### config.mk
export PLATFORM = ihp-sg13g2
export DESIGN_NAME = rr_in_arbiter
export DESIGN_NICKNAME = d
export VERILOG_FILES = /design/src/rtl/arb_pkg.sv /design/src/rtl/rr_pick.sv /design/src/rtl/rr_in_arbiter.sv
export SDC_FILE = /design/constraint.sdc
export NUM_CORES = 1
export LEC_CHECK = 0
export ABC_CLOCK_PERIOD_IN_PS = 3400
export BUFFER_PORTS_ARGS = -buffer_cell sg13g2_buf_2
export CAP_MARGIN = 20
export CORE_ASPECT_RATIO = 1.2
export CORE_MARGIN = 24
export CORE_UTILIZATION = 45
export CTS_CLUSTER_SIZE = 4
export DETAILED_ROUTE_END_ITERATION = 8
export PLACE_DENSITY_LB_ADDON = 0.2
export SYNTH_ARGS = -nofsm -noshare
export SYNTH_HDL_FRONTEND = slang
export SYNTH_SLANG_ARGS = --single-unit
export TNS_END_PERCENT = 50
### constraint.sdc
create_clock -name sys_clk -period 3.4 [get_ports sys_clk]
set_input_delay 0.51 -clock sys_clk [delete_from_list [all_inputs] [get_ports sys_clk]]
set_output_delay 0.51 -clock sys_clk [all_outputs]
set_load 0.05 [all_outputs]
### src/rtl/arb_pkg.sv
`default_nettype none
// ============================================================================
// Module      : arb_pkg
// Description : Shared definitions for the round-robin input arbiter:
//               buffer state encoding, default widths and a clog2 helper.
// Contents    : state_t (ST_EMPTY / ST_FULL), ARB_DW, ARB_N_REQ, arb_clog2()
// Revision    : 1.0 - initial release
// ============================================================================
package arb_pkg;

  // Output buffer occupancy.
  typedef enum logic [0:0] {
    ST_EMPTY = 1'b0,
    ST_FULL  = 1'b1
  } state_t;

  localparam int ARB_DW    = 2;
  localparam int ARB_N_REQ = 4;

  // Ceiling log2, never less than 1 so a 2-requester build keeps a 1-bit index.
  function automatic int arb_clog2(input int n);
    int r;
    r = 0;
    for (int v = n - 1; v > 0; v = v >> 1) begin
      r = r + 1;
    end
    return (r < 1) ? 1 : r;
  endfunction

endpackage
`default_nettype wire

### src/rtl/rr_pick.sv
`default_nettype none
// ============================================================================
// Module      : rr_pick
// Description : Combinational round-robin pick. Rotates the request vector so
//               rr_ptr sits at position 0, takes the lowest set bit, then maps
//               the offset back to an absolute requester index.
// Ports       : req_valid    in  N_REQ  request vector
//               rr_ptr       in  SW     highest-priority requester
//               grant_onehot out N_REQ  one-hot winner (zero when none)
//               grant_idx    out SW     winner index (valid when any=1)
//               any          out 1      at least one request present
// Revision    : 1.0 - initial release
// ============================================================================
module rr_pick #(
  parameter int N_REQ = 4,
  parameter int SW    = 2
) (
  input  logic [N_REQ-1:0] req_valid,
  input  logic [SW-1:0]    rr_ptr,
  output logic [N_REQ-1:0] grant_onehot,
  output logic [SW-1:0]    grant_idx,
  output logic             any
);

  // (a + b) mod N_REQ for a < N_REQ and b < N_REQ; works for non-power-of-2 N_REQ.
  function automatic logic [SW-1:0] wrap_add(input logic [SW-1:0] a, input int b);
    int s;
    s = int'(a) + b;
    if (s >= N_REQ) begin
      s = s - N_REQ;
    end
    return SW'(s);
  endfunction

  logic [N_REQ-1:0] w_rot;
  logic [SW-1:0]    w_off;
  logic             w_hit;

  always_comb begin
    w_rot = '0;
    for (int k = 0; k < N_REQ; k++) begin
      w_rot[k] = req_valid[wrap_add(rr_ptr, k)];
    end
  end

  // Scan downward so the lowest rotated position wins.
  always_comb begin
    w_off = '0;
    w_hit = 1'b0;
    for (int k = N_REQ - 1; k >= 0; k--) begin
      if (w_rot[k]) begin
        w_off = SW'(k);
        w_hit = 1'b1;
      end
    end
  end

  always_comb begin
    grant_idx    = wrap_add(rr_ptr, int'(w_off));
    grant_onehot = w_hit ? (N_REQ'(1) << grant_idx) : '0;
    any          = w_hit;
  end

endmodule
`default_nettype wire

### src/rtl/rr_in_arbiter.sv
`default_nettype none
// ============================================================================
// Module      : rr_in_arbiter
// Description : Round-robin arbiter feeding a single-entry output buffer.
//               Each load records data and source index; each pop by the
//               consumer bumps a wrapping transfer counter.
// Ports       : sys_clk   in  1         clock, rising edge
//               sys_rst   in  1         asynchronous active-high reset
//               req_valid in  N_REQ     per-requester valid
//               req_data  in  N_REQ*DW  packed data, requester 0 in LSBs
//               req_ready out N_REQ     one-hot grant
//               out       out DW        buffered data
//               out_valid out 1         buffer occupied
//               out_src   out SW        source of buffered data
//               out_ready in  1         consumer accept
//               xfer_cnt  out CNTW      completed pops, wrapping
// Revision    : 1.0 - initial release
// ============================================================================
module rr_in_arbiter
  import arb_pkg::*;
#(
  parameter  int N_REQ = ARB_N_REQ,
  parameter  int DW    = ARB_DW,
  parameter  int CNTW  = 16,
  localparam int SW    = arb_clog2(N_REQ)
) (
  input  logic                sys_clk,
  input  logic                sys_rst,
  input  logic [N_REQ-1:0]    req_valid,
  input  logic [N_REQ*DW-1:0] req_data,
  output logic [N_REQ-1:0]    req_ready,
  output logic [DW-1:0]       out,
  output logic                out_valid,
  output logic [SW-1:0]       out_src,
  input  logic                out_ready,
  output logic [CNTW-1:0]     xfer_cnt
);

  state_t          r_state;
  logic [DW-1:0]   r_out;
  logic            r_out_valid;
  logic [SW-1:0]   r_out_src;
  logic [CNTW-1:0] r_xfer_cnt;
  logic [SW-1:0]   r_rr_ptr;

  logic [N_REQ-1:0] w_grant_onehot;
  logic [SW-1:0]    w_grant_idx;
  logic             w_any;
  logic             w_can_load;
  logic             w_load;
  logic             w_pop;
  logic [DW-1:0]    w_win_data;
  logic [SW-1:0]    w_ptr_next;

  rr_pick #(
    .N_REQ (N_REQ),
    .SW    (SW)
  ) u_pick (
    .req_valid    (req_valid),
    .rr_ptr       (r_rr_ptr),
    .grant_onehot (w_grant_onehot),
    .grant_idx    (w_grant_idx),
    .any          (w_any)
  );

  // A full buffer can still accept when the consumer drains it this cycle,
  // which keeps throughput at one transfer per cycle.
  assign w_can_load = (r_state == ST_EMPTY) | out_ready;
  assign req_ready  = w_can_load ? w_grant_onehot : '0;
  assign w_load     = w_can_load & w_any;
  assign w_pop      = r_out_valid & out_ready;
  assign w_win_data = req_data[int'(w_grant_idx)*DW +: DW];
  assign w_ptr_next = (w_grant_idx == SW'(N_REQ - 1)) ? '0 : w_grant_idx + SW'(1);

  always_ff @(posedge sys_clk or posedge sys_rst) begin
    if (sys_rst) begin
      r_state     <= ST_EMPTY;
      r_out       <= '0;
      r_out_valid <= 1'b0;
      r_out_src   <= '0;
      r_xfer_cnt  <= '0;
      r_rr_ptr    <= '0;
    end else begin
      if (w_load) begin
        r_state     <= ST_FULL;
        r_out       <= w_win_data;
        r_out_src   <= w_grant_idx;
        r_out_valid <= 1'b1;
        r_rr_ptr    <= w_ptr_next;
      end else if (w_pop) begin
        // Data is left in place; only the valid flag drops.
        r_state     <= ST_EMPTY;
        r_out_valid <= 1'b0;
      end
      if (w_pop) begin
        r_xfer_cnt <= r_xfer_cnt + CNTW'(1);
      end
    end
  end

  assign out       = r_out;
  assign out_valid = r_out_valid;
  assign out_src   = r_out_src;
  assign xfer_cnt  = r_xfer_cnt;

endmodule
`default_nettype wire
Yosys cells after proc, flatten, opt, wreduce, memory -nomap -nowiden
Index checks and enable logic that the tools add are counted.
{ "classes": {"n_addsub": 11, "multipliers": 0, "div_mod_pow": 0, "magnitude_cmp": 9, "n_eq_ne": 1, "shifts": 2, "mux": 26, "n_bitwise": 4, "reduce_logical": 1} }
{ "ops": {"columns": ["op", "n"], "rows": [
  ["$mux 2", 10],
  ["$add 16x1->16 const B", 1],
  ["$ge 3x3->1 const B", 4],
  ["$lt 2x3->1 const B", 4],
  ["$mux 1", 10],
  ["$sub 2x1->2 const B", 5],
  ["$bmux 1 s2", 4],
  ["$mux 4", 2],
  ["$shiftx 8x4->2", 1],
  ["$add 2x2->3 const B", 2],
  ["$shl 1x2->4 const A", 1],
  ["$add 2x1->3 const B", 1],
  ["$add 2x2->3", 1],
  ["$ge 2x3->1 const B", 1],
  ["$add 2x1->2 const B", 1],
  ["$and 1x1->1", 2],
  ["$eq 2x2->1 const B", 1],
  ["$reduce_bool 2->1", 1],
  ["$not 1->1", 1],
  ["$or 1x1->1", 1]
]} }
{ "word_totals": {"register_bits": 23, "latchBits": 0, "mem_bits_rw": 0, "rom_bits": 0, "inputBits": 15, "out_inout_bits": 25, "mem_count": 0} }

Depth between registers and ports, before layout
Gate-level depths: netlist of run 1.
{ "logic_depth": {"depth_word": 15, "ltp_mapped": 7, "ltp_nobuf": 6} }

Cells and area by module
A second synthesis of run 1 with hierarchy kept.
{ "hier_totals": {"hier_cells": 123, "area_unflattened_um2": 2217.2} }
{ "modules_own_cells": {"columns": ["mod", "instances", "cells_each", "area_per_inst_um2", "seq_area_each_um2"], "rows": [
  ["rr_in_arbiter", 1, 82, 1836.2, 1126.7],
  ["rr_pick", 1, 41, 381.0, 0.0]
]} }

Worst setup path before layout of run 1
No wires, ideal clock.
{ "synth_path": {"kind": "input -> output", "startpoint": "input req_valid[0]", "endpoint": "output req_ready[1]", "arrival_ns": 1.446, "required_time_ns": 2.890, "slack_ns": 1.444, "stages": 6, "path_buffers": 1, "cell_sequence": "buf_2 > nor2b_1 > o21ai_1 > nand3_1 > or2_1 > a21oi_1"} }
{ "synth_via": {"elab_chain_cells": 12, "elab_cells_between_ends": 23, "classes_between": "2 x add/sub; 1 x order compare; 1 x shift; 19 x mux"} }
{ "synth_rtl": {"columns": ["element", "line", "text"], "rows": [
  ["from (decl)", "rr_in_arbiter.sv:29", "input logic [N_REQ-1:0] req_valid,"],
  ["$bmux 1 s2", "rr_pick.sv:42", "w_rot[k] = req_valid[wrap_add(rr_ptr, k)];"],
  ["$mux 1 (not written as such)", "rr_pick.sv:42", null],
  ["$mux 2 (4 in a row)", "rr_pick.sv:51", "if (w_rot[k]) begin"],
  ["$add 2x2->3", "rr_pick.sv:28", "s = int'(a) + b;"],
  ["$ge 3x3->1 or $sub 2x1->2 (tied branches)", "rr_pick.sv:29, rr_pick.sv:30", null],
  ["$mux 2", "rr_pick.sv:29", "if (s >= N_REQ) begin"],
  ["$shl 1x2->4", "rr_pick.sv:60", "grant_onehot = w_hit ? (N_REQ'(1) << grant_idx) : '0;"],
  ["$mux 4 *", "rr_pick.sv:60", null],
  ["$mux 4 *", "rr_in_arbiter.sv:69", "assign req_ready = w_can_load ? w_grant_onehot : '0;"],
  ["to (decl)", "rr_in_arbiter.sv:31", "output logic [N_REQ-1:0] req_ready,"]
]} }
Every way passes the cells marked *; elsewhere a longest branch is shown, timed or not. The select of a mux whose other input is x is not followed.

Worst setup path in the final report of run 1
{ "layout_path": {"startpoint": "input req_valid[3]", "endpoint": "output req_ready[1]"} }
The elaborated chain is that of the path after synthesis.

==> summary.txt, run 1 <==
Global routing
  – GR Overflow Total: 0
  – Pin count of the biggest net entering global routing: 9
  – Initial antenna violation count: 0
  – First-pass GRT wire length: between 6 and 7 mm
  – Vias in the first global route: 1038
  – GRT Overall Usage: 0.04495

Clock tree
  – # hold bufs at CTS: 0
  – Resized cells post-CTS: 0
  – Sink Count: 23
  – CTS H-tree depth: 2
  – Root buffer cell: buf_4
  – Skew-Pair Late Insertion Delay: 0.19 ns
  – Buffer depth of the longest clock path: 2
  – CTS Buf Count: 5
  – Reg clk slew, reported paths: 0.04 ns
  – CTS tree: built
  – Post-CTS Repair Setup Buffers: 0

Yosys
  – Compound-gate portion of the synthesized area: 0.08559
  – Seq/Total Area, Yosys: 0.4972
  – Post-synthesis simple-gate area fraction: 0.2570
  – Synthesis Warnings: 1
  – Synth cell types: 28
  – Post-synthesis xor/xnor area fraction: 0.1025
  – Mapped Avg Cell Area: 16.54 µm²
  – Synth area leaders: dfrbpq_1, xnor2_1, nor2b_1
  – Synthesized instance count: about 140
  – FF+latch count, synth: 23
  – Yosys top cell by area: dfrbpq_1
  – Mux share of post-synthesis cell area: 0.02402
  – Yosys top cell area share: 0.4972
  – Main combinational cell family by area after synthesis: simple AND/OR/NAND/NOR gates
  – Syn nets: 152
  – Mapped cell area: 0.002266 mm²

Timing
  – Period utilization: 0.6353
  – Worst-margin pin slew: 0.2861 ns
  – Final Skew: 0.003775 ns
  – Final setup fails: 0
  – Relative slew margins: 0.8859
  – Max-fanout violation count: 0
  – Post-route setup TNS: 0 ns
  – RSZ-0062 raised after global routing: false
  – Max Transition Viols Final: 0
  – Max Freq: 0.4629 GHz
  – Min Tclk post-route: roughly 2.2 ns
  – Fin. Hold Viols: 0

Cells and area
  – Register area: 0.001127 mm²
  – Final net count: roughly 200
  – FILL cells: 268
  – # diodes: 0
  – Area of the multi-input gates: 0.001063 mm²
  – Layout area overhead: 19.86%
  – Share of cells above drive strength 1: 0.2595
  – Final Core Density: 0.5880

Worst setup path
  – Most used cell, CP: buf_2
  – Startpoint types: input port
  – Bufs and invs on worst path: 4
  – Worst path max stage delay: 0.25 ns
  – Crit Path Class: input port to output port
  – Crit-path slowest cell: a22oi_1
  – Crit-path max FO: 8
  – Critical Path RT: 2.89 ns
  – Crit path capture type: output port
  – Crit-path cells: buf_2 -> buf_1 -> nor2_1 -> a22oi_1 -> inv_2 -> or2_1 -> a21oi_1 -> buf_2
  – Top delay family on crit path: buffers and inverters
  – CP arrival: 1.65 ns

Floorplan
  – Die area: about 0.014 mm²
  – Well Taps: 0
  – Core area: 0.004619 mm²
  – # rows: 19
  – Number of I/O pins: 40
  – Starting Density: 0.4906
  – Die X: roughly 110 µm
  – Die H: 125.7 µm

Power and ir drop
  – Worst VDD drop: 2.077 mV
  – Switching part of the total: 0.3180
  – Pleak: 0.1304 µW
  – P_sw: 281.7 µW
  – Gate power share: 0.324
  – Pwr dens: roughly 330 mW/mm²
  – Seq pwr share: 0.554
  – Internal power: 604.0 µW
  – Clock power frac: 0.122

Routing
  – Drt pass-1 iters: 4
  – Final ANT Viol Nets: 0
  – First DRT Iteration DRCs: 65
  – Vias per cell: 5.730
  – WL/cell: approximately 24 µm
  – DR DRC count: 0
  – Overall routed net length: about 4.4 mm
  – Detailed-route via count: 1060

Placement
  – Final GP Congestion: about 0.5
  – PortBufs: 39
  – Hpwl dp: 3.704 mm

Hold path
  – Type of the most critical hold path: flip-flop to flip-flop

Job
  – Max_cap viols: 0

Status
  – Run status: complete, no violations
registers in the layout, summed over array words and instances, names as in the netlist:
register / cells
r_rr_ptr: 2
xfer_cnt: 16
out_src: 2
out_valid: 1
out: 2
synth_stat cells:
master,count
xnor2_1,11
or3_1,1
and4_1,3
xor2_1,5
mux2_1,3
and4_2,1
o21ai_1,8
and3_1,3
nand3_1,8
a21oi_1,6
dfrbpq_1,23
nand4_1,3
nor3_1,3
inv_2,1
nor2b_1,10
nand2_2,1
or2_1,1
and2_1,2
nand3b_1,1
inv_1,8
a22oi_1,5
nand2b_1,3
nor2_2,1
a21o_1,1
nand2_1,12
nor2_1,10
buf_2,2
buf_1,1
layout by cell type, fill, tap and decap left out, types with 2 or more instances in the layout:
cell	n
and4_1	3
dfrbpq_1	23
buf_1	6
a22oi_1	5
nand2_1	12
xor2_1	5
a21oi_1	6
nor2b_1	10
nand2b_1	3
nor2_1	10
o21ai_1	8
nand3_1	8
buf_2	39
nand4_1	3
buf_4	5
inv_1	9
and2_1	2
nor3_1	3
and3_1	3
mux2_1	3
xnor2_1	11
worst paths after layout:
path,cells after the start,slack (ns),from,to
worst max-delay path,8,1.24,req_valid[3],req_ready[1]
worst min-delay path,1,0.28,xfer_cnt[15],xfer_cnt[15]
worst max register to register,6,2.04,out_valid,xfer_cnt[15]
worst min register to register,1,0.28,xfer_cnt[15],xfer_cnt[15]
max in group asynchronous,4,2.34,sys_rst,out[0]
min in group asynchronous,2,0.60,sys_rst,xfer_cnt[5]
cell families (layout without fill, tap and decap cells):
logic type | after synthesis | in the layout
AOI/OAI and AO/OA | 20 | 20
xor gates and xnor gates | 16 | 16
buffers and inverters | 12 | 60
DFF | 23 | 23
muxes | 3 | 3
and+or+nand+nor | 63 | 63
per-layer routing:
layer	global-route usage	routed length, µm
Metal3	0.05472	1637
Metal2	0.1318	2693
Metal5	0	0
Metal4	0.002668	106
through the flow:
step	cell area, µm²	hold slack (ns)	setup slack (ns)	total power, µW	instances
after floorplan	2266	0.3619	1.444	695.1	137
after global placement	2638	0.2728	1.329	782.4	179
after detailed placement	2638	0.2746	1.237	787.3	179
after CTS	2716	0.2906	1.234	895.1	185
after global routing	2716	0.3079	1.096	931.2	185
final	2716	0.2839	1.240	885.9	185
cell type report:
cell class	instances	area share
multi-input cells	102	0.3914
clock inverters	1	0.002004
flip-flops and latches	23	0.4148
repair buffers	45	0.1463
inverters	9	0.01870
clock buffers	5	0.02672
worst reg2reg max path, stage delays in order, from the launching register on:
cell and delay, ns:
dfrbpq_1 0.25, nand4_1 0.21, nor2_2 0.17, and4_2 0.24, and4_1 0.21, nand2_2 0.07, xnor2_1 0.09
power groups by stage:
stage                     combinational [µW]  sequential, µW  clock, µW
after floorplan                          125             570          0
after global placement                   290             493          0
after detailed placement                 291             496          0
after CTS                                291             492        112
after global routing                     310             499        122
final                                    287             490        108
Power figures use the tool's default switching activity.
==> run 2: changes to the inputs <==
Settings changed: ABC_CLOCK_PERIOD_IN_PS 3400 to 1800.
Clock period 3.4 ns to 1.8 ns, I/O delays scaled along.
==> run 2 against run 1 <==
Design area grew 0.53%; die area unchanged; sequential power up 89%; critical path depth unchanged; largest cell class unchanged; highest routed layer unchanged; critical path type unchanged; clock skew fell by 0.0016 ns; final cell count rose by 1.1%; wire length up 2.9%.
==> summary.txt, run 2 (synthesized netlist as in run 1, its figures left out) <==
Timing
  – Post-route setup TNS: 0 ns (unchanged)
  – Period utilization: 0.8291
  – Max-fanout violation count: 0 (unchanged)
  – Max Transition Viols Final: 0 (unchanged)
  – Min Tclk post-route: 1.492 ns
  – Final Skew: 0.002148 ns (-0.001627 ns)
  – Max Freq: 0.6701 GHz
  – Relative slew margins: 0.9069 (+0.02101)
  – RSZ-0062 raised after global routing: false
  – Fin. Hold Viols: 0 (unchanged)
  – Final setup fails: 0 (unchanged)
  – Worst-margin pin slew: 0.2334 ns (-0.05269 ns)

Worst setup path
  – Crit path capture type: output port
  – R2R Path End: xfer_cnt[15]
  – Reg2Reg Setup Slack: 0.46 ns (-1.58 ns)
  – Crit-path max FO: 6 (-2)
  – Reg2reg start: out_valid
  – CP arrival: 1.22 ns (-0.43 ns)
  – Startpoint types: input port
  – Critical Path RT: 1.53 ns (-1.36 ns)
  – Crit Path Class: input port to output port
  – R2R depth: 6 (unchanged)

Hold path
  – Hold path depth: 1 (unchanged)
  – Hold wc startpoint: xfer_cnt[15]
  – Hold Crit Endpoint: xfer_cnt[15]
  – Type of the most critical hold path: flip-flop to flip-flop

Clock tree
  – CTS Buf Count: 5 (unchanged)
  – CTS tree: built
  – Reg clk slew, reported paths: 0.04 ns (about the same)
  – Skew-Pair Late Insertion Delay: 0.19 ns (about the same)
  – Sink Count: 23 (unchanged)
  – Resized cells post-CTS: 0 (unchanged)
  – Root buffer cell: buf_4
  – Buffer depth of the longest clock path: 2 (unchanged)
  – Post-CTS Repair Setup Buffers: 0 (unchanged)
  – CTS H-tree depth: 2 (unchanged)
  – # hold bufs at CTS: 0 (unchanged)

Floorplan
  – Die X: 112.8 µm (unchanged)
  – Die H: 125.7 µm (unchanged)
  – Well Taps: 0 (unchanged)
  – Number of I/O pins: 40 (unchanged)
  – Die area: 0.01418 mm² (unchanged)
  – # rows: 19 (unchanged)
  – Starting Density: 0.4906 (unchanged)
  – Core area: 0.004619 mm² (unchanged)

Cells and area
  – Most common cell after layout, fill and taps aside: buf_2
  – Share of cells above drive strength 1: 0.2567 (-0.002775)
  – Max reg flops: 16 (unchanged)
  – # diodes: 0 (unchanged)
  – Most frequent cells in the layout: buf_2, dfrbpq_1, nand2_1
  – Final Core Density: 0.5911 (+0.003142)
  – Final net count: 203 (+1.0%)
  – Layout area overhead: 20.50%

Routing
  – Vias per cell: 5.909 (+3.1%)
  – First DRT Iteration DRCs: 60 (-7.7%)
  – WL/cell: 24.41 µm (+1.8%)
  – DR DRC count: 0 (unchanged)
  – Final ANT Viol Nets: 0 (unchanged)
  – Drt pass-1 iters: 4 (unchanged)
  – Detailed-route via count: 1105 (+4.2%)
  – Overall routed net length: 4.565 mm (+2.9%)

Global routing
  – Initial antenna violation count: 0 (unchanged)
  – Pin count of the biggest net entering global routing: 9 (unchanged)
  – GR Overflow Total: 0 (unchanged)
  – GRT Overall Usage: 0.04539 (+0.0004386)
  – First-pass GRT wire length: 6.904 mm (+0.20%)
  – Vias in the first global route: 1061 (+2.2%)

Power and ir drop
  – Pwr dens: 614.5 mW/mm² (+88%)
  – Pleak: 0.1346 µW (+3.2%)
  – Worst VDD drop: 7.869 mV (+280%)

Job
  – Max_cap viols: 0 (unchanged)

Status
  – Run status: complete, no violations

Placement
  – PortBufs: 39 (unchanged)
  – Final GP Congestion: 0.4983 (+0.14%)
  – Hpwl dp: 3.789 mm (+2.3%)
run 2: area by class of cell:
type | instances | area [µm²]
fillers | 247 | 1889
multi-input cells | 102 | 1063
clock inverters | 1 | 5.443
flip-flops and latches | 23 | 1127
clock buffers | 5 | 72.58
inverters | 9 | 50.80
repair buffers | 47 | 411.9
run 2: metal layers:
| layer | GRT usage | vias up | routed length (µm) |
|---|---|---|---|
| Metal5 | 0 | - | 0 |
| Metal4 | 0.001334 | 0 | 209 |
| Metal3 | 0.05679 | 43 | 1654 |
| Metal2 | 0.1324 | 476 | 2701 |
| Metal1 | - | 586 | - |
run 2: power breakdown:
| group | internal (µW) | switching, µW |
|---|---|---|
| Clock | 104 | 103 |
| Combinational | 192 | 355 |
| Sequential | 848 | 76.6 |
run 2: how the worst max path moves through the flow:
stage,start,end,slack (ns),cells past startpoint
5_1_grt,req_valid[3],req_ready[1],0.25,8
3_3_place_gp,out_ready,xfer_cnt[15],0.37,7
2_1_floorplan,req_valid[0],r_rr_ptr[1],0.28,7
6_report,req_valid[3],req_ready[1],0.31,8
3_5_place_dp,req_valid[3],req_ready[1],0.34,8
4_1_cts,req_valid[3],req_ready[1],0.34,8
run 2: stage by stage:
stage / instances / power (µW) / setup slack [ns] / hold slack, ns / cell area (µm²)
final: 187 / 1678 / 0.3076 / 0.2839 / 2731
after global routing: 187 / 1754 / 0.2513 / 0.2901 / 2731
after CTS: 187 / 1691 / 0.3415 / 0.2802 / 2731
after detailed placement: 181 / 1485 / 0.3416 / 0.2760 / 2653
after global placement: 181 / 1472 / 0.3748 / 0.2724 / 2653
after floorplan: 137 / 1313 / 0.2759 / 0.3619 / 2266
run 2: critical path, stage by stage:
cell and delay, ns:
buf_2 0.08, buf_1 0.14, nand2_1 0.10, a22oi_1 0.11
nand3_1 0.12, or2_1 0.13, a21oi_1 0.10, buf_2 0.17
==> run 3: changes to the inputs <==
Settings changed: ABC_CLOCK_PERIOD_IN_PS 1800 to 1500.
Clock period 1.8 ns to 1.5 ns, I/O delays scaled along.
==> run 3 against run 2 <==
Highest routed layer unchanged; final cell count grew 1.6%; utilization grew 0.67 points; first-iteration DRC count increased by 5.0%.
==> summary.txt, run 3 (synthesized netlist as in run 1, its figures left out) <==
Floorplan
  – # rows: 19 (unchanged)
  – Core area: 0.004619 mm² (unchanged)
  – Well Taps: 0 (unchanged)
  – Starting Density: 0.4906 (unchanged)
  – Die area: 0.01418 mm² (unchanged)
  – Die H: 125.7 µm (unchanged)
  – Die X: 112.8 µm (unchanged)
  – Number of I/O pins: 40 (unchanged)

Worst setup path
  – Crit-path cells: buf_1 -> nor2b_1 -> o21ai_1 -> nand3_1 -> and2_1 -> buf_2
  – Crit Path Class: flip-flop to output port
  – Crit-path max FO: 7 (+1)
  – Reg2Reg Setup Slack: 0.24 ns (-0.22 ns)
  – Worst path max stage delay: 0.22 ns (+0.05 ns)
  – Crit-path slowest cell: dfrbpq_2
  – Critical Path RT: 1.27 ns (-0.26 ns)
  – Bufs and invs on worst path: 2 (-1)
  – CP arrival: 1.14 ns (-0.08 ns)
  – Crit path capture type: output port
  – Top delay family on crit path: simple AND/OR/NAND/NOR gates
  – Startpoint types: flip-flop

Cells and area
  – Share of cells above drive strength 1: 0.2632 (+0.006473)
  – Max reg flops: 16 (unchanged)
  – Finished Layout Cells: 190 (+1.6%)
  – Most frequent cells in the layout: buf_2, dfrbpq_1, nand2_1
  – Layout area overhead: 21.86%
  – Final Core Density: 0.5978 (+0.006677)
  – Final net count: 206 (+1.5%)
  – Most common cell after layout, fill and taps aside: buf_2
  – # diodes: 0 (unchanged)

Routing
  – WL/cell: 23.63 µm (-3.2%)
  – Vias per cell: 5.768 (-2.4%)
  – Overall routed net length: 4.490 mm (-1.6%)
  – Detailed-route via count: 1096 (-0.81%)
  – Final ANT Viol Nets: 0 (unchanged)
  – DR DRC count: 0 (unchanged)
  – First DRT Iteration DRCs: 63 (+5.0%)
  – Drt pass-1 iters: 4 (unchanged)

Global routing
  – Initial antenna violation count: 0 (unchanged)
  – Pin count of the biggest net entering global routing: 9 (unchanged)
  – GR Overflow Total: 0 (unchanged)
  – GRT Overall Usage: 0.04488 (-0.0005117)
  – Vias in the first global route: 1052 (-0.85%)
  – First-pass GRT wire length: 6.832 mm (-1.0%)

Clock tree
  – Sink Count: 23 (unchanged)
  – CTS Buf Count: 5 (unchanged)
  – CTS H-tree depth: 2 (unchanged)
  – Reg clk slew, reported paths: 0.04 ns (about the same)
  – CTS tree: built
  – Buffer depth of the longest clock path: 2 (unchanged)
  – Skew-Pair Late Insertion Delay: 0.19 ns (about the same)
  – Root buffer cell: buf_4
  – # hold bufs at CTS: 0 (unchanged)

Timing
  – RSZ-0062 raised after global routing: false
  – Worst-margin pin slew: 0.2102 ns (-0.02319 ns)
  – Final Skew: 0.003409 ns (+0.001261 ns)
  – Fin. Hold Viols: 0 (unchanged)
  – Period utilization: 0.9120
  – Max-fanout violation count: 0 (unchanged)
  – Min Tclk post-route: 1.368 ns
  – Relative slew margins: 0.9162 (+0.009247)
  – Max Transition Viols Final: 0 (unchanged)
  – Max Freq: 0.7310 GHz
  – Final setup fails: 0 (unchanged)
  – Post-route setup TNS: 0 ns (unchanged)

Placement
  – Final GP Congestion: 0.4957 (-0.52%)
  – Hpwl dp: 3.690 mm (-2.6%)
  – PortBufs: 39 (unchanged)
  – Post-placement cell count: 182 (+0.55%)

Job
  – Max_cap viols: 0 (unchanged)

Power and ir drop
  – Worst VDD drop: 8.102 mV (+3.0%)
  – Pleak: 0.1304 µW (-3.1%)
  – Pwr dens: 733.6 mW/mm² (+19%)
  – Overall power: 2026 µW (+21%)

Status
  – Run status: complete, no violations

Hold path
  – Type of the most critical hold path: input port to flip-flop
[run 3: what timing repair did]
action / CTS / global route
setup buffers: 0 / 2
resized for setup: 0 / 3
endpoints found under the setup margin: 0 / 2
[run 3: tightest hold or removal path, stage by stage]
cell and delay [ns]:
buf_2 0.08, nand3_1 0.05, xnor2_1 0.06
[run 3: through the flow]
| step | hold WS (ns) | instance area, µm² | setup slack [ns] |
|---|---|---|---|
| 3_3_place_gp | 0.2713 | 2660 | 0.2277 |
| 5_1_grt | 0.2710 | 2762 | 0.03597 |
| 4_1_cts | 0.2575 | 2738 | 0.09279 |
| 3_5_place_dp | 0.2763 | 2660 | 0.2032 |
| 6_report | 0.2585 | 2762 | 0.1320 |
| 2_1_floorplan | 0.3397 | 2266 | 0.02086 |
[run 3: cell type report]
cell class | count | area (µm²)
clock buffer | 5 | 72.58
clock inverter | 1 | 5.443
fill | 253 | 1858
inverter | 9 | 50.80
multi-input combinational | 102 | 1063
sequential | 23 | 1130
timing repair buffer | 50 | 439.1
[run 3: where the power goes]
part,internal [µW],switching (µW)
clock,125,118
sequential,1020,95.3
combinational,238,428
total,1380,641
[run 3: worst paths after layout]
check	endpoint	startpoint	cells after the start
setup / recovery	req_ready[2]	r_rr_ptr[1]	6
hold / removal	xfer_cnt[1]	out_ready	3
setup reg to reg	xfer_cnt[15]	out_valid	6
hold reg to reg	xfer_cnt[15]	xfer_cnt[15]	1
max in group asynchronous	xfer_cnt[14]	sys_rst	3
min in group asynchronous	xfer_cnt[1]	sys_rst	2
[run 3: metal layers]
metal | global-route usage | vias to the layer above | wire length, µm
Metal1 | - | 592 | -
Metal2 | 0.1338 | 469 | 2714
Metal3 | 0.05498 | 35 | 1614
Metal4 | 0 | 0 | 162
Metal5 | 0 | - | 0
